$ cat config.mk
export PLATFORM = asap7
export DESIGN_NAME = pellet_map_ctrl
export DESIGN_NICKNAME = d
export VERILOG_FILES = /design/src/rtl/pellet_map_ctrl.sv
export SDC_FILE = /design/constraint.sdc
export NUM_CORES = 1
export LEC_CHECK = 0
export BUFFER_PORTS_ARGS = -buffer_cell BUFx2_ASAP7_75t_R
export CAP_MARGIN = 15
export CORE_AREA = 1 1 10.4 8.8
export CORNER = WC
export CTS_BUF_LIST = BUFx8_ASAP7_75t_R BUFx16f_ASAP7_75t_R
export CTS_CLUSTER_SIZE = 8
export DETAILED_ROUTE_END_ITERATION = 10
export DIE_AREA = 0 0 11.4 9.8
export PLACE_DENSITY = 0.91
export SLEW_MARGIN = 20
export SYNTH_ARGS = -nofsm -noshare
export SYNTH_HDL_FRONTEND = slang
export SYNTH_SLANG_ARGS = --single-unit
$ cat constraint.sdc
# times in ps, capacitances in fF
create_clock -name clk -period 1780 [get_ports clk]
set_input_delay 267 -clock clk [delete_from_list [all_inputs] [get_ports clk]]
set_output_delay 267 -clock clk [all_outputs]
set_load 10 [all_outputs]
$ cat src/rtl/pellet_map_ctrl.sv
// Pellet map RAM owner: loads the board from the layout ROM, arbitrates the
// single RAM port between video and Pac-Man eats, and tracks pellets and win.
module pellet_map_ctrl #(
    parameter int COLS = 28,
    parameter int ROWS = 30,
    parameter int AW   = 10
) (
    input  logic          clk,
    input  logic          reset,
    input  logic          reload,
    output logic [AW-1:0] rom_addr,
    input  logic [1:0]    rom_data,
    output logic [AW-1:0] ram_addr,
    output logic          ram_we,
    output logic [1:0]    ram_wdata,
    input  logic [1:0]    ram_rdata,
    input  logic          vid_req,
    input  logic [AW-1:0] vid_addr,
    output logic          vid_valid,
    input  logic          eat_req,
    input  logic [4:0]    eat_col,
    input  logic [4:0]    eat_row,
    output logic          eat_ack,
    output logic [1:0]    eat_kind,
    output logic [9:0]    pellets_left,
    output logic          win,
    output logic          busy
);

    localparam int N  = COLS * ROWS;
    localparam int CW = AW + 1;

    typedef enum logic [2:0] {
        S_INIT,
        S_IDLE,
        S_EAT_RD,
        S_EAT_CHK,
        S_EAT_WR
    } state_t;

    state_t        state;
    state_t        state_nx;
    logic [CW-1:0] cnt;
    logic [AW-1:0] eat_addr;
    logic [AW-1:0] eat_lin;
    logic          eat_bad;
    logic          cap_big;
    logic          restart;
    logic          dec;

    assign restart = reset | reload;
    assign busy    = (state == S_INIT);
    assign eat_bad = (int'(eat_col) >= COLS) || (int'(eat_row) >= ROWS);
    assign eat_lin = AW'(int'(eat_row) * COLS + int'(eat_col));

    always_ff @(posedge clk) begin
        if (restart) begin
            state <= S_INIT;
        end else begin
            state <= state_nx;
        end
    end

    always_comb begin
        state_nx  = state;
        rom_addr  = cnt[AW-1:0];
        ram_addr  = vid_addr;
        ram_we    = 1'b0;
        ram_wdata = 2'b01;
        eat_ack   = 1'b0;
        eat_kind  = 2'b00;
        dec       = 1'b0;
        unique case (state)
            S_INIT: begin
                // ROM data lags its address by one cycle, so the write trails cnt
                ram_addr  = AW'(cnt - CW'(1));
                ram_wdata = rom_data;
                ram_we    = (cnt != '0);
                if (cnt == CW'(N)) begin
                    state_nx = S_IDLE;
                end
            end
            S_IDLE: begin
                if (eat_req) begin
                    if (eat_bad || win) begin
                        eat_ack = 1'b1;
                    end else begin
                        state_nx = S_EAT_RD;
                    end
                end
            end
            S_EAT_RD: begin
                if (!vid_req) begin
                    ram_addr = eat_addr;
                    state_nx = S_EAT_CHK;
                end
            end
            S_EAT_CHK: begin
                if (!ram_rdata[0]) begin
                    state_nx = S_EAT_WR;
                end else begin
                    eat_ack  = 1'b1;
                    state_nx = S_IDLE;
                end
            end
            S_EAT_WR: begin
                if (!vid_req) begin
                    ram_addr = eat_addr;
                    ram_we   = 1'b1;
                    eat_ack  = 1'b1;
                    eat_kind = cap_big ? 2'b10 : 2'b01;
                    dec      = 1'b1;
                    state_nx = S_IDLE;
                end
            end
            default: state_nx = S_INIT;
        endcase
        // A restart abandons any eat in flight without acking or writing
        if (restart) begin
            ram_we   = 1'b0;
            eat_ack  = 1'b0;
            eat_kind = 2'b00;
            dec      = 1'b0;
            state_nx = S_INIT;
        end
    end

    always_ff @(posedge clk) begin
        if (restart) begin
            cnt          <= '0;
            eat_addr     <= '0;
            cap_big      <= 1'b0;
            vid_valid    <= 1'b0;
            pellets_left <= '0;
            win          <= 1'b0;
        end else begin
            vid_valid <= vid_req && (state != S_INIT);
            if (state == S_INIT) begin
                cnt <= cnt + CW'(1);
                if ((cnt != '0) && !rom_data[0]) begin
                    pellets_left <= pellets_left + 10'd1;
                end
            end
            if ((state == S_IDLE) && eat_req && !eat_bad && !win) begin
                eat_addr <= eat_lin;
            end
            if (state == S_EAT_CHK) begin
                cap_big <= ram_rdata[1];
            end
            if (dec) begin
                pellets_left <= pellets_left - 10'd1;
                if (pellets_left == 10'd1) begin
                    win <= 1'b1;
                end
            end
        end
    end

endmodule

==> results.md, run 1 <==
- Post-synth top area cell: DFFHQNx1_ASAP7_75t_R
- Leakage power figure: 656 nW
- Number of diodes: 0
- Arrival time worst endpoint: 669 ps
- Cell area after placement: ~45 um2
- Termination of the worst setup path: eat_kind[0]
- Outcome: completed
- Initial cell density of the core: 58.3%
- Number of rows in the core area: 28
- Maximum clock skew at final layout: roughly 3.5 ps
- Synth unique cells: 34
- Relative slew slack: a little under a third
- Simple logic cell fraction of the synthesized area: 27.9%
- Layout net count: 420
- Setup violators final: 0
- Data required time of the worst path: ~1500 ps
- Worst r2r path cells: 6
- Xor and xnor fraction of the mapped netlist area: a little under an eighth
- Peak supply drop: 0.000579 V
- Post-Synthesis Cells: 351
- Worst hold path startpoint: win
- R2R Path End: cnt[10]
- Maximum fanout count along the critical path: 42
- Via count of the first global-routing pass: 2861
- Clock latency on the worst-skew pair: approximately 68 ps
- Die extent in y: between 9 and 10 um
- Avg Inst Size Synth: approximately 0.12 um2
- Proportion of synthesized chip area in sequential cells: a little over a quarter
- Number of input and output port buffers inserted: 67
- Commonest cells after routing, fill and taps aside: BUFx2_ASAP7_75t_R (68), INVx1_ASAP7_75t_R (51), DFFHQNx1_ASAP7_75t_R (37), AND2x2_ASAP7_75t_R (25), AND3x1_ASAP7_75t_R (25)
- Number of max-capacitance violations reported: 0
- Class of the worst hold path: register to register
- CTS H-Tree Depth: 2
- Share of synthesized cell area in full adder, half adder and majority cells: approximately 2.8%
- Initial drt markers: 98
- Wire length of the first global-routing pass: 1.28 mm
- Placeable core region: roughly 71 um2
- Post-cts gate resize count: 0
- P_sw: 0.0137 mW
- Fraction of final layout cells sized beyond drive strength 1: roughly 46%
- Full die area: about 110 um2
- Synthesized-area fraction occupied by ao, oa, aoi and oai cells: a little under a fifth
- Number of buffers inserted for hold repair after clock tree synthesis: 0
- Aggregate global-route resource usage: under 10%
- CP Launch Type: input pin
- Post-synthesis to final-layout area growth: 13.0%
- Residual DRC: 0
- Synth top area share: a little over a quarter
- Reg-to-reg setup timing slack: around 1300 ps
- Final period demand of the worst path: 936 ps
- Post-detail-place hpwl: 615 um
- Timing startpoint of the critical path: reset
- PD cells: roughly 1200 mW/mm2
- Count of pins on the block boundary: 68
- Largest net degree at the start of global routing: 43
- Combinational family with the most area after synthesis: simple AND/OR/NAND/NOR gates
- Number of vias per cell after detailed routing: 7.02
- TritonCTS clock tree: done
- Internal power component: between 0.04 and 0.05 mW
- Syn_nets: between 300 and 400
- Post-CTS setup repair buffer count: 0
- Number of storage elements in the synthesis netlist: 37
- Final hold violation count: 0
- Filler Cells Inserted: around 350
- Aggregate routed wire length: 789 um
- Buffer depth of the longest clock path: 2
- Reg area: approximately 11 um2
- Die X: around 11 um
- Routed wire per std cell: 1.78 um
- Number of detailed-routing iterations run before antenna repair: 4
- Most area-consuming cells after synthesis: DFFHQNx1_ASAP7_75t_R (26%), XNOR2x2_ASAP7_75t_R (9.0%), BUFx2_ASAP7_75t_R (6.4%)
- Post-route standard cell area excluding fillers: ~47 um2
- Final GP Congestion: ~0.57
- Unrepaired setup endpoints after global routing: no
- Endpoint type of the worst setup path: output pin
- Clock root buffer: BUFx8_ASAP7_75t_R
- Peak Freq: ~1100 MHz
- Remaining number of nets flagged by the antenna check after routing: 0
- Part of the total power dissipated in sequential elements: between 30% and 40%
- Number of sinks on the clock net: 37
- Post-Synthesis Cell Area: between 40 and 50 um2
- Synth Warn #: 1
- Number of max-slew violations in the final report: 0
- Type of the setup path with the least slack: input pin to output pin
- Actual slew at the worst max-slew pin: approximately 220 ps
- Critical register-to-register path startpoint: state[0]
- Vias after detailed routing: 3110
- TNS Setup: 0 ps
- Area used by multi-input combinational logic: between 20 and 30 um2
- Portion of total power attributed to the clock network: approximately 43%
- Combinational share of power: a little over a fifth
- Reg clk slew, reported paths: 24 ps
- Leading cell type in the layout, fill and taps excluded: BUFx2_ASAP7_75t_R
- Final Cycle Share: between 50 and 60%
- Switching power as a share of total power: about a quarter
- GRT Residual Overflow: 0
- CTS Buf Count: 5
[per-stage QoR]
step / setup slack [ps] / power, mW / hold WS, ps / instances / util, %
CTS: 855 / 0.0553 / 109 / 443 / 65.9
global placement: 860 / 0.0320 / 109 / 435 / 63.3
detailed placement: 855 / 0.0321 / 109 / 435 / 63.3
floorplan: 1003 / 0.0300 / 109 / 351 / -
finish: 844 / 0.0554 / 109 / 443 / 65.9
global route: 833 / 0.0563 / 115 / 443 / 65.9
[logic make-up after synthesis]
group / after synthesis
adder cells (fa/ha/maj): 6
AO/OA/AOI/OAI: 65
flip-flops: 37
XOR/XNOR: 30
AND/OR/NAND/NOR: 122
buffers and inverters: 91
[layout make-up]
cell class,count,area share [%]
clock buffers,8,3.95
inverters,51,4.79
multi-input cells,223,53.9
flip-flops and latches,37,23.2
well taps,56,3.51
repair buffers,68,10.7
[sequential cells by signal (all words and copies together), names as in the netlist]
register,flops
win,1
cap_big,1
vid_valid,1
pellets_left,10
eat_addr,10
cnt,11
state,3
[worst max-delay path: stages]
cell and delay, ps:
BUFx2_ASAP7_75t_R 25, NOR2x1_ASAP7_75t_R 15, BUFx2_ASAP7_75t_R 105, AND3x1_ASAP7_75t_R 129, AND2x2_ASAP7_75t_R 56, BUFx2_ASAP7_75t_R 58
[cell usage after synthesis]
master                number
AOI211x1_ASAP7_75t_R       1
OAI21x1_ASAP7_75t_R        2
AND2x4_ASAP7_75t_R         1
OA22x2_ASAP7_75t_R         1
AO21x1_ASAP7_75t_R        14
BUFx4f_ASAP7_75t_R         1
DFFHQNx1_ASAP7_75t_R      37
BUFx6f_ASAP7_75t_R         1
XOR2x2_ASAP7_75t_R         7
XNOR2x2_ASAP7_75t_R       23
AO222x2_ASAP7_75t_R        8
AO221x1_ASAP7_75t_R        2
AO32x1_ASAP7_75t_R         6
AO22x1_ASAP7_75t_R         2
OR2x2_ASAP7_75t_R          9
AND5x1_ASAP7_75t_R         1
MAJx2_ASAP7_75t_R          1
NOR2x1_ASAP7_75t_R        12
NAND3x1_ASAP7_75t_R        2
OR4x1_ASAP7_75t_R          4
BUFx3_ASAP7_75t_R          2
AOI21x1_ASAP7_75t_R        2
NAND2x1_ASAP7_75t_R       16
NAND3x2_ASAP7_75t_R        1
AND3x1_ASAP7_75t_R        25
AND4x1_ASAP7_75t_R        12
FAx1_ASAP7_75t_R           5
OA21x2_ASAP7_75t_R        13
OR5x1_ASAP7_75t_R          5
AND2x2_ASAP7_75t_R        25
OA211x2_ASAP7_75t_R       14
OR3x1_ASAP7_75t_R          9
BUFx2_ASAP7_75t_R         36
INVx1_ASAP7_75t_R         51
[how the worst min path moves through the flow]
| stage | to | slack, ps | cells after the start |
|---|---|---|---|
| after CTS | win | 109 | 2 |
| after floorplan | cnt[2] | 109 | 2 |
| final | win | 109 | 2 |
| after detailed placement | win | 109 | 2 |
| after global routing | win | 115 | 2 |
| after global placement | win | 109 | 2 |
[power groups by stage]
stage	clock network [mW]	registers (mW)	logic, mW
6_report	0.0239	0.0197	0.0118
5_1_grt	0.0244	0.0197	0.0123
4_1_cts	0.0238	0.0197	0.0118
3_5_place_dp	0	0.0204	0.0118
3_3_place_gp	0	0.0204	0.0116
2_1_floorplan	0	0.0203	0.00965
[per-layer routing]
| layer | up-vias | track usage (%) | wire length, um |
|---|---|---|---|
| M1 | 1231 | - | - |
| M2 | 1641 | 19.1 | 282 |
| M3 | 192 | 17.0 | 384 |
| M4 | 46 | 2.53 | 79 |
| M5 | 0 | 3.07 | 42 |
| M6 | 0 | 0 | 0 |
| M7 | - | 0 | 0 |
(Power assumes the default switching activity.)
==> inputs of run 2 (changes only) <==
--- a/config.mk
+++ b/config.mk
@@ -7,13 +7,13 @@
 export LEC_CHECK = 0
 export BUFFER_PORTS_ARGS = -buffer_cell BUFx2_ASAP7_75t_R
 export CAP_MARGIN = 15
-export CORE_AREA = 1 1 10.4 8.8
+export CORE_AREA = 1 1 10.7 9
 export CORNER = WC
 export CTS_BUF_LIST = BUFx8_ASAP7_75t_R BUFx16f_ASAP7_75t_R
 export CTS_CLUSTER_SIZE = 8
 export DETAILED_ROUTE_END_ITERATION = 10
-export DIE_AREA = 0 0 11.4 9.8
-export PLACE_DENSITY = 0.91
+export DIE_AREA = 0 0 11.7 10
+export PLACE_DENSITY = 0.87
 export SLEW_MARGIN = 20
 export SYNTH_ARGS = -nofsm -noshare
 export SYNTH_HDL_FRONTEND = slang
==> constraint.sdc (replaced) <==
# times in ps, capacitances in fF
create_clock -name clk -period 930 [get_ports clk]
set_input_delay 139.5 -clock clk [delete_from_list [all_inputs] [get_ports clk]]
set_output_delay 139.5 -clock clk [all_outputs]
set_load 10 [all_outputs]
==> run 2 against run 1 <==
Effect of this change: sequential power increased by 91%; via count shrank 1.4%; clock skew shrank 0.54 ps; non-clock buffer count stayed put; final cell count grew 0.45%; critical path type is now register to output pin; total power grew 57%; wire length fell by 3.4%; combinational power is 86% higher; design area decreased by 1.6%; flip-flop and latch count is the same.
==> results.md, run 2 (same netlist as run 1, synthesis figures left out) <==
- Data required time of the worst path: 791 ps (-722 ps)
- Setup violators final: 0 (unchanged)
- Internal power component: 0.0621 mW (+51%)
- Area used by multi-input combinational logic: 25.1 um2 (unchanged)
- Fraction of final layout cells sized beyond drive strength 1: 46.0% (-0.26 points)
- Max FFs per register: 11 (unchanged)
- R2R Path End: cnt[10]
- Peak Freq: around 1500 MHz
- Leading cell type in the layout, fill and taps excluded: BUFx2_ASAP7_75t_R
- Full die area: 117 um2 (+4.7%)
- Reg-to-reg setup timing slack: 424 ps (-845 ps)
- Post-layout utilization of the core: 60.5% (-5.4 points)
- Number of detailed-routing iterations run before antenna repair: 4 (unchanged)
- Reg area: 10.8 um2 (unchanged)
- Filler Cells Inserted: 403 (+14%)
- Crit path top cell by count: AND3x1_ASAP7_75t_R
- Worst hold path startpoint: win
- Routed wire per std cell: 1.71 um (-3.9%)
- Peak supply drop: 0.000891 V (+54%)
- Die extent in y: 10 um (+2.0%)
- Relative slew slack: 35.2% (+3.9 points)
- PnR worst setup slack: 244 ps (-599 ps)
- Number of input and output port buffers inserted: 67 (unchanged)
- Layout net count: 420 (unchanged)
- Leakage power figure: 637 nW (-3.0%)
- Aggregate routed wire length: 762 um (-3.4%)
- Part of the total power dissipated in sequential elements: 43.2% (+7.7 points)
- Max stage delay cell, worst path: DFFHQNx1_ASAP7_75t_R
- Combinational share of power: 25.3% (+3.9 points)
- Placeable core region: 75.7 um2 (+7.2%)
- CTS H-Tree Depth: 2 (unchanged)
- Final period demand of the worst path: between 600 and 700 ps
- Registers with the most flip-flops: cnt (11), eat_addr (10), pellets_left (10)
- Outcome: completed
- Initial drt markers: 112 (+14%)
- Number of rows in the core area: 29 (+3.6%)
- Number of max-capacitance violations reported: 0 (unchanged)
- Reg clk slew, reported paths: 23 ps (-2 ps)
- Class of the worst hold path: register to register
- Worst path max stage delay: 114 ps (-16 ps)
- Commonest cells after routing, fill and taps aside: BUFx2_ASAP7_75t_R (68), INVx1_ASAP7_75t_R (52), DFFHQNx1_ASAP7_75t_R (37), AND2x2_ASAP7_75t_R (25), AND3x1_ASAP7_75t_R (25)
- Post-CTS setup repair buffer count: 0 (unchanged)
- Worst r2r path cells: 6 (unchanged)
- Wire length of the first global-routing pass: 1.26 mm (-1.4%)
- Buffer depth of the longest clock path: 2 (unchanged)
- Most flop-heavy register: cnt
- Switching power as a share of total power: 28.0% (+3.2 points)
- Largest net degree at the start of global routing: 42 (-2.3%)
- TritonCTS clock tree: done
- Final Cycle Share: roughly three quarters
- Initial cell density of the core: 54.4% (-3.9 points)
- Overall power after layout: 0.0871 mW (+57%)
- Clock latency on the worst-skew pair: 67 ps (-2 ps)
- GRT Residual Overflow: 0 (unchanged)
- Die X: 11.7 um (+2.6%)
- Portion of total power attributed to the clock network: 31.5% (-12 points)
- Endpoint type of the worst setup path: output pin
- TNS Setup: 0 ps (unchanged)
- Vias after detailed routing: 3066 (-1.4%)
- Final hold violation count: 0 (unchanged)
- Type of the setup path with the least slack: register to output pin
- P_sw: 0.0244 mW (+78%)
- Maximum clock skew at final layout: 2.97 ps (-0.541 ps)
- Final GP Congestion: 0.574 (+0.68%)
- Unrepaired setup endpoints after global routing: no
- Number of diodes: 0 (unchanged)
- Post-synthesis to final-layout area growth: 11.2%
- CP Cell Sequence: AND3x1 > AND3x1 > AND3x1 > XNOR2x2 > AO222x2 > BUFx2
- Number of sinks on the clock net: 37 (unchanged)
- Actual slew at the worst max-slew pin: 207 ps (-12.4 ps)
- Via count of the first global-routing pass: 2872 (+0.38%)
- Hold Crit Endpoint: win
- CP Launch Type: register
- Placement Setup Slack: 201 ps (-654 ps)
- Number of max-slew violations in the final report: 0 (unchanged)
- Residual DRC: 0 (unchanged)
- Count of pins on the block boundary: 68 (unchanged)
- Number of vias per cell after detailed routing: 6.89 (-1.9%)
- Number of buffers inserted for hold repair after clock tree synthesis: 0 (unchanged)
- PD cells: 1900 mW/mm2 (+60%)
- Clock root buffer: BUFx8_ASAP7_75t_R
- Arrival time worst endpoint: 546 ps (-123 ps)
- CTS Buf Count: 5 (unchanged)
- Hold Slack: 108 ps (-0.749 ps)
- Post-cts gate resize count: 0 (unchanged)
- Cell count of the worst hold path: 2 (unchanged)
- Aggregate global-route resource usage: 8.13% (-0.46 points)
- Remaining number of nets flagged by the antenna check after routing: 0 (unchanged)
- Post-detail-place hpwl: 604 um (-1.7%)
- Critical register-to-register path startpoint: state[0]
- Maximum fanout count along the critical path: 7 (-83%)
## run 2: cell type report
class	count	share of cell area, %
clock inverter	3	0.350
inverter	51	4.87
timing repair buffer	68	10.8
clock buffer	5	1.91
tap	58	3.69
sequential	37	23.6
multi-input combinational	223	54.8
## run 2: worst max-delay path, delay by kind of cell (launching register included)
| family | cells | cell delay, ps |
|---|---|---|
| AND/OR/NAND/NOR | 3 | 188 |
| flip-flops | 1 | 114 |
| AO/OA/AOI/OAI | 1 | 62 |
| XOR/XNOR | 1 | 57 |
| buffers and inverters | 1 | 57 |
## run 2: metrics by stage
step,instance area [um2],std cells
after CTS,45.8,445
after detailed placement,44.7,437
after floorplan,41.2,351
after global placement,44.7,437
final,45.8,445
after global routing,45.8,445
## run 2: worst max path at each step
stage / startpoint / cells after the start / slack, ps / endpoint
floorplan: eat_row[1] / 11 / 280 / eat_addr[6]
global placement: eat_row[3] / 7 / 219 / eat_addr[8]
detailed placement: eat_row[3] / 7 / 201 / eat_addr[8]
CTS: cnt[0] / 6 / 248 / ram_addr[7]
global route: cnt[0] / 6 / 231 / ram_addr[7]
finish: cnt[0] / 6 / 244 / ram_addr[7]
## run 2: power by group through the flow
stage,sequential [mW],clock [mW],combinational [mW]
finish,0.0376,0.0275,0.0220
global route,0.0376,0.0289,0.0229
CTS,0.0376,0.0275,0.0221
detailed placement,0.0389,0,0.0220
global placement,0.0389,0,0.0218
floorplan,0.0389,0,0.0180
## run 2: layer usage
| metal | part of all wire (%) | GRT usage [%] | vias to the layer above | routed length, um |
|---|---|---|---|---|
| M2 | 37 | 18.0 | 1620 | 279 |
| M6 | 0 | 0 | 0 | 0 |
| M4 | 10 | 2.45 | 43 | 79 |
| M5 | 5.2 | 2.82 | 0 | 40 |
| M3 | 48 | 16.1 | 172 | 363 |
| M7 | 0 | 0 | - | 0 |
| M1 | - | - | 1231 | - |
==> inputs of run 3 (changes only) <==
==> constraint.sdc (replaced) <==
# times in ps, capacitances in fF
create_clock -name clk -period 700 [get_ports clk]
set_input_delay 105 -clock clk [delete_from_list [all_inputs] [get_ports clk]]
set_output_delay 105 -clock clk [all_outputs]
set_load 10 [all_outputs]
==> run 3 against run 2 <==
Effect of this change: combinational power increased by 35%; final cell count grew 0.45%; via count grew 0.88%; total power grew 33%; critical path type unchanged; design area up 0.32%; clock-buffer cell count stayed put; worst hold slack got worse by 33 ps.
==> results.md, run 3 (same netlist as run 1, synthesis figures left out) <==
- Post-detail-place hpwl: 639 um (+5.7%)
- Wire length of the first global-routing pass: 1.26 mm (about the same)
- Number of max-capacitance violations reported: 0 (unchanged)
- Aggregate global-route resource usage: 8.11% (-0.014 points)
- Vias after detailed routing: 3093 (+0.88%)
- Setup violators final: 0 (unchanged)
- Placeable core region: 75.7 um2 (unchanged)
- Part of the total power dissipated in sequential elements: 43.2% (about the same)
- Aggregate routed wire length: 779 um (+2.2%)
- PnR worst setup slack: 51.4 ps (-193 ps)
- Clock latency on the worst-skew pair: 66 ps (about the same)
- Endpoint type of the worst setup path: output pin
- Portion of total power attributed to the clock network: 31.1% (-0.4 points)
- GRT Residual Overflow: 0 (unchanged)
- Number of rows in the core area: 29 (unchanged)
- Final period demand of the worst path: 649 ps
- Initial cell density of the core: 54.4% (unchanged)
- Arrival time worst endpoint: 544 ps (-3 ps)
- Final Non-Filler Cells: 447 (+0.45%)
- Overall power after layout: 0.116 mW (+33%)
- Most flop-heavy register: cnt
- Full die area: 117 um2 (unchanged)
- CTS Buf Count: 5 (unchanged)
- Number of detailed-routing iterations run before antenna repair: 4 (unchanged)
- Number of diodes: 0 (unchanged)
- Post-layout utilization of the core: 60.7% (+0.19 points)
- Post-CTS setup repair buffer count: 0 (unchanged)
- Number of input and output port buffers inserted: 67 (unchanged)
- Commonest cells after routing, fill and taps aside: BUFx2_ASAP7_75t_R (70), INVx1_ASAP7_75t_R (52), DFFHQNx1_ASAP7_75t_R (37), AND2x2_ASAP7_75t_R (25), AND3x1_ASAP7_75t_R (25)
- CTS H-Tree Depth: 2 (unchanged)
- Number of vias per cell after detailed routing: 6.92 (+0.43%)
- Post-route standard cell area excluding fillers: 45.9 um2 (+0.32%)
- Cell count of the worst hold path: 2 (unchanged)
- Hold Slack: 74.7 ps (-33.2 ps)
- CP Launch Type: register
- Final hold violation count: 0 (unchanged)
- Outcome: completed
- Internal power component: 0.0829 mW (+33%)
- Max FFs per register: 11 (unchanged)
- Via count of the first global-routing pass: 2793 (-2.8%)
- Largest net degree at the start of global routing: 18 (-57%)
- Registers with the most flip-flops: cnt (11), eat_addr (10), pellets_left (10)
- Relative slew slack: 43.8% (+8.5 points)
- Leading cell type in the layout, fill and taps excluded: BUFx2_ASAP7_75t_R
- TNS Setup: 0 ps (unchanged)
- Leakage power figure: 639 nW (+0.36%)
- Reg clk slew, reported paths: 22 ps (about the same)
- Placed instance count: 439 (+0.46%)
- Peak supply drop: 0.00107 V (+20%)
- Data required time of the worst path: 595 ps (-196 ps)
- Cell area after placement: 44.9 um2 (+0.33%)
- Switching power as a share of total power: 27.8% (-0.11 points)
- Final Cycle Share: between 90 and 100%
- Routed wire per std cell: 1.74 um (+1.8%)
- Die extent in y: 10 um (unchanged)
- Maximum fanout count along the critical path: 7 (unchanged)
- Placement Setup Slack: 27.1 ps (-174 ps)
- Die X: 11.7 um (unchanged)
- PD cells: 2520 mW/mm2 (+32%)
- Residual DRC: 0 (unchanged)
- Final GP Congestion: 0.571 (-0.51%)
- Post-cts gate resize count: 0 (unchanged)
- M3 wire length: 382 um (+5.2%)
- Total routed wire length on the M2 layer: 284 um (+1.8%)
- Layout net count: 422 (+0.48%)
- Initial drt markers: 138 (+23%)
- Fraction of final layout cells sized beyond drive strength 1: 46.3% (+0.28 points)
- TritonCTS clock tree: done
- Clock root buffer: BUFx8_ASAP7_75t_R
- Worst r2r path cells: 6 (unchanged)
- Type of the setup path with the least slack: register to output pin
- Combinational share of power: 25.7% (+0.4 points)
- Reg-to-reg setup timing slack: 195 ps (-229 ps)
- Count of pins on the block boundary: 68 (unchanged)
- Detailed-routed wire length on M4: 71 um (-10%)
- Number of sinks on the clock net: 37 (unchanged)
- Unrepaired setup endpoints after global routing: no
- Number of buffers inserted for hold repair after clock tree synthesis: 0 (unchanged)
- Post-synthesis to final-layout area growth: 11.6%
- P_sw: 0.0322 mW (+32%)
- Buffer depth of the longest clock path: 2 (unchanged)
- Actual slew at the worst max-slew pin: 180 ps (-27.4 ps)
- Peak Freq: 1540 MHz
- Number of max-slew violations in the final report: 0 (unchanged)
- Maximum clock skew at final layout: 2.97 ps (+0.00589 ps)
- Remaining number of nets flagged by the antenna check after routing: 0 (unchanged)
- Class of the worst hold path: input pin to register
run 3: power groups by stage:
stage	clock [mW]	combinational [mW]	sequential, mW
5_1_grt	0.0379	0.0308	0.0500
4_1_cts	0.0363	0.0298	0.0500
3_5_place_dp	0	0.0298	0.0516
6_report	0.0361	0.0298	0.0500
2_1_floorplan	0	0.0238	0.0516
3_3_place_gp	0	0.0293	0.0516
run 3: layout make-up:
cell class / instances / area, um2
Multi-Input combinational cell: 223 / 25.1
Inverter: 51 / 2.23
Clock inverter: 3 / 0.160
Sequential cell: 37 / 10.8
Clock buffer: 5 / 0.875
Fill cell: 410 / 29.8
Timing Repair Buffer: 70 / 5.10
Tap cell: 58 / 1.69
run 3: routing by layer:
layer | up-vias | part of all wire [%] | global-route usage [%]
M1 | 1236 | - | -
M2 | 1636 | 36 | 18.1
M3 | 171 | 49 | 15.9
M4 | 50 | 9.1 | 2.21
M5 | 0 | 5.1 | 3.18
M6 | 0 | 0 | 0
M7 | - | 0 | 0
run 3: path summary, 6_finish.rpt:
check                                   end      from
worst max-delay path            ram_addr[7]    cnt[0]
worst min-delay path              vid_valid   vid_req
worst max register to register      cnt[10]  state[0]
worst min register to register          win       win
run 3: worst max-delay path, stage by stage, from the launching register on:
cell and delay [ps]:
DFFHQNx1_ASAP7_75t_R 112, AND3x1_ASAP7_75t_R 78, AND3x1_ASAP7_75t_R 60, AND3x1_ASAP7_75t_R 49, XNOR2x2_ASAP7_75t_R 57, AO222x2_ASAP7_75t_R 62
BUFx2_ASAP7_75t_R 57
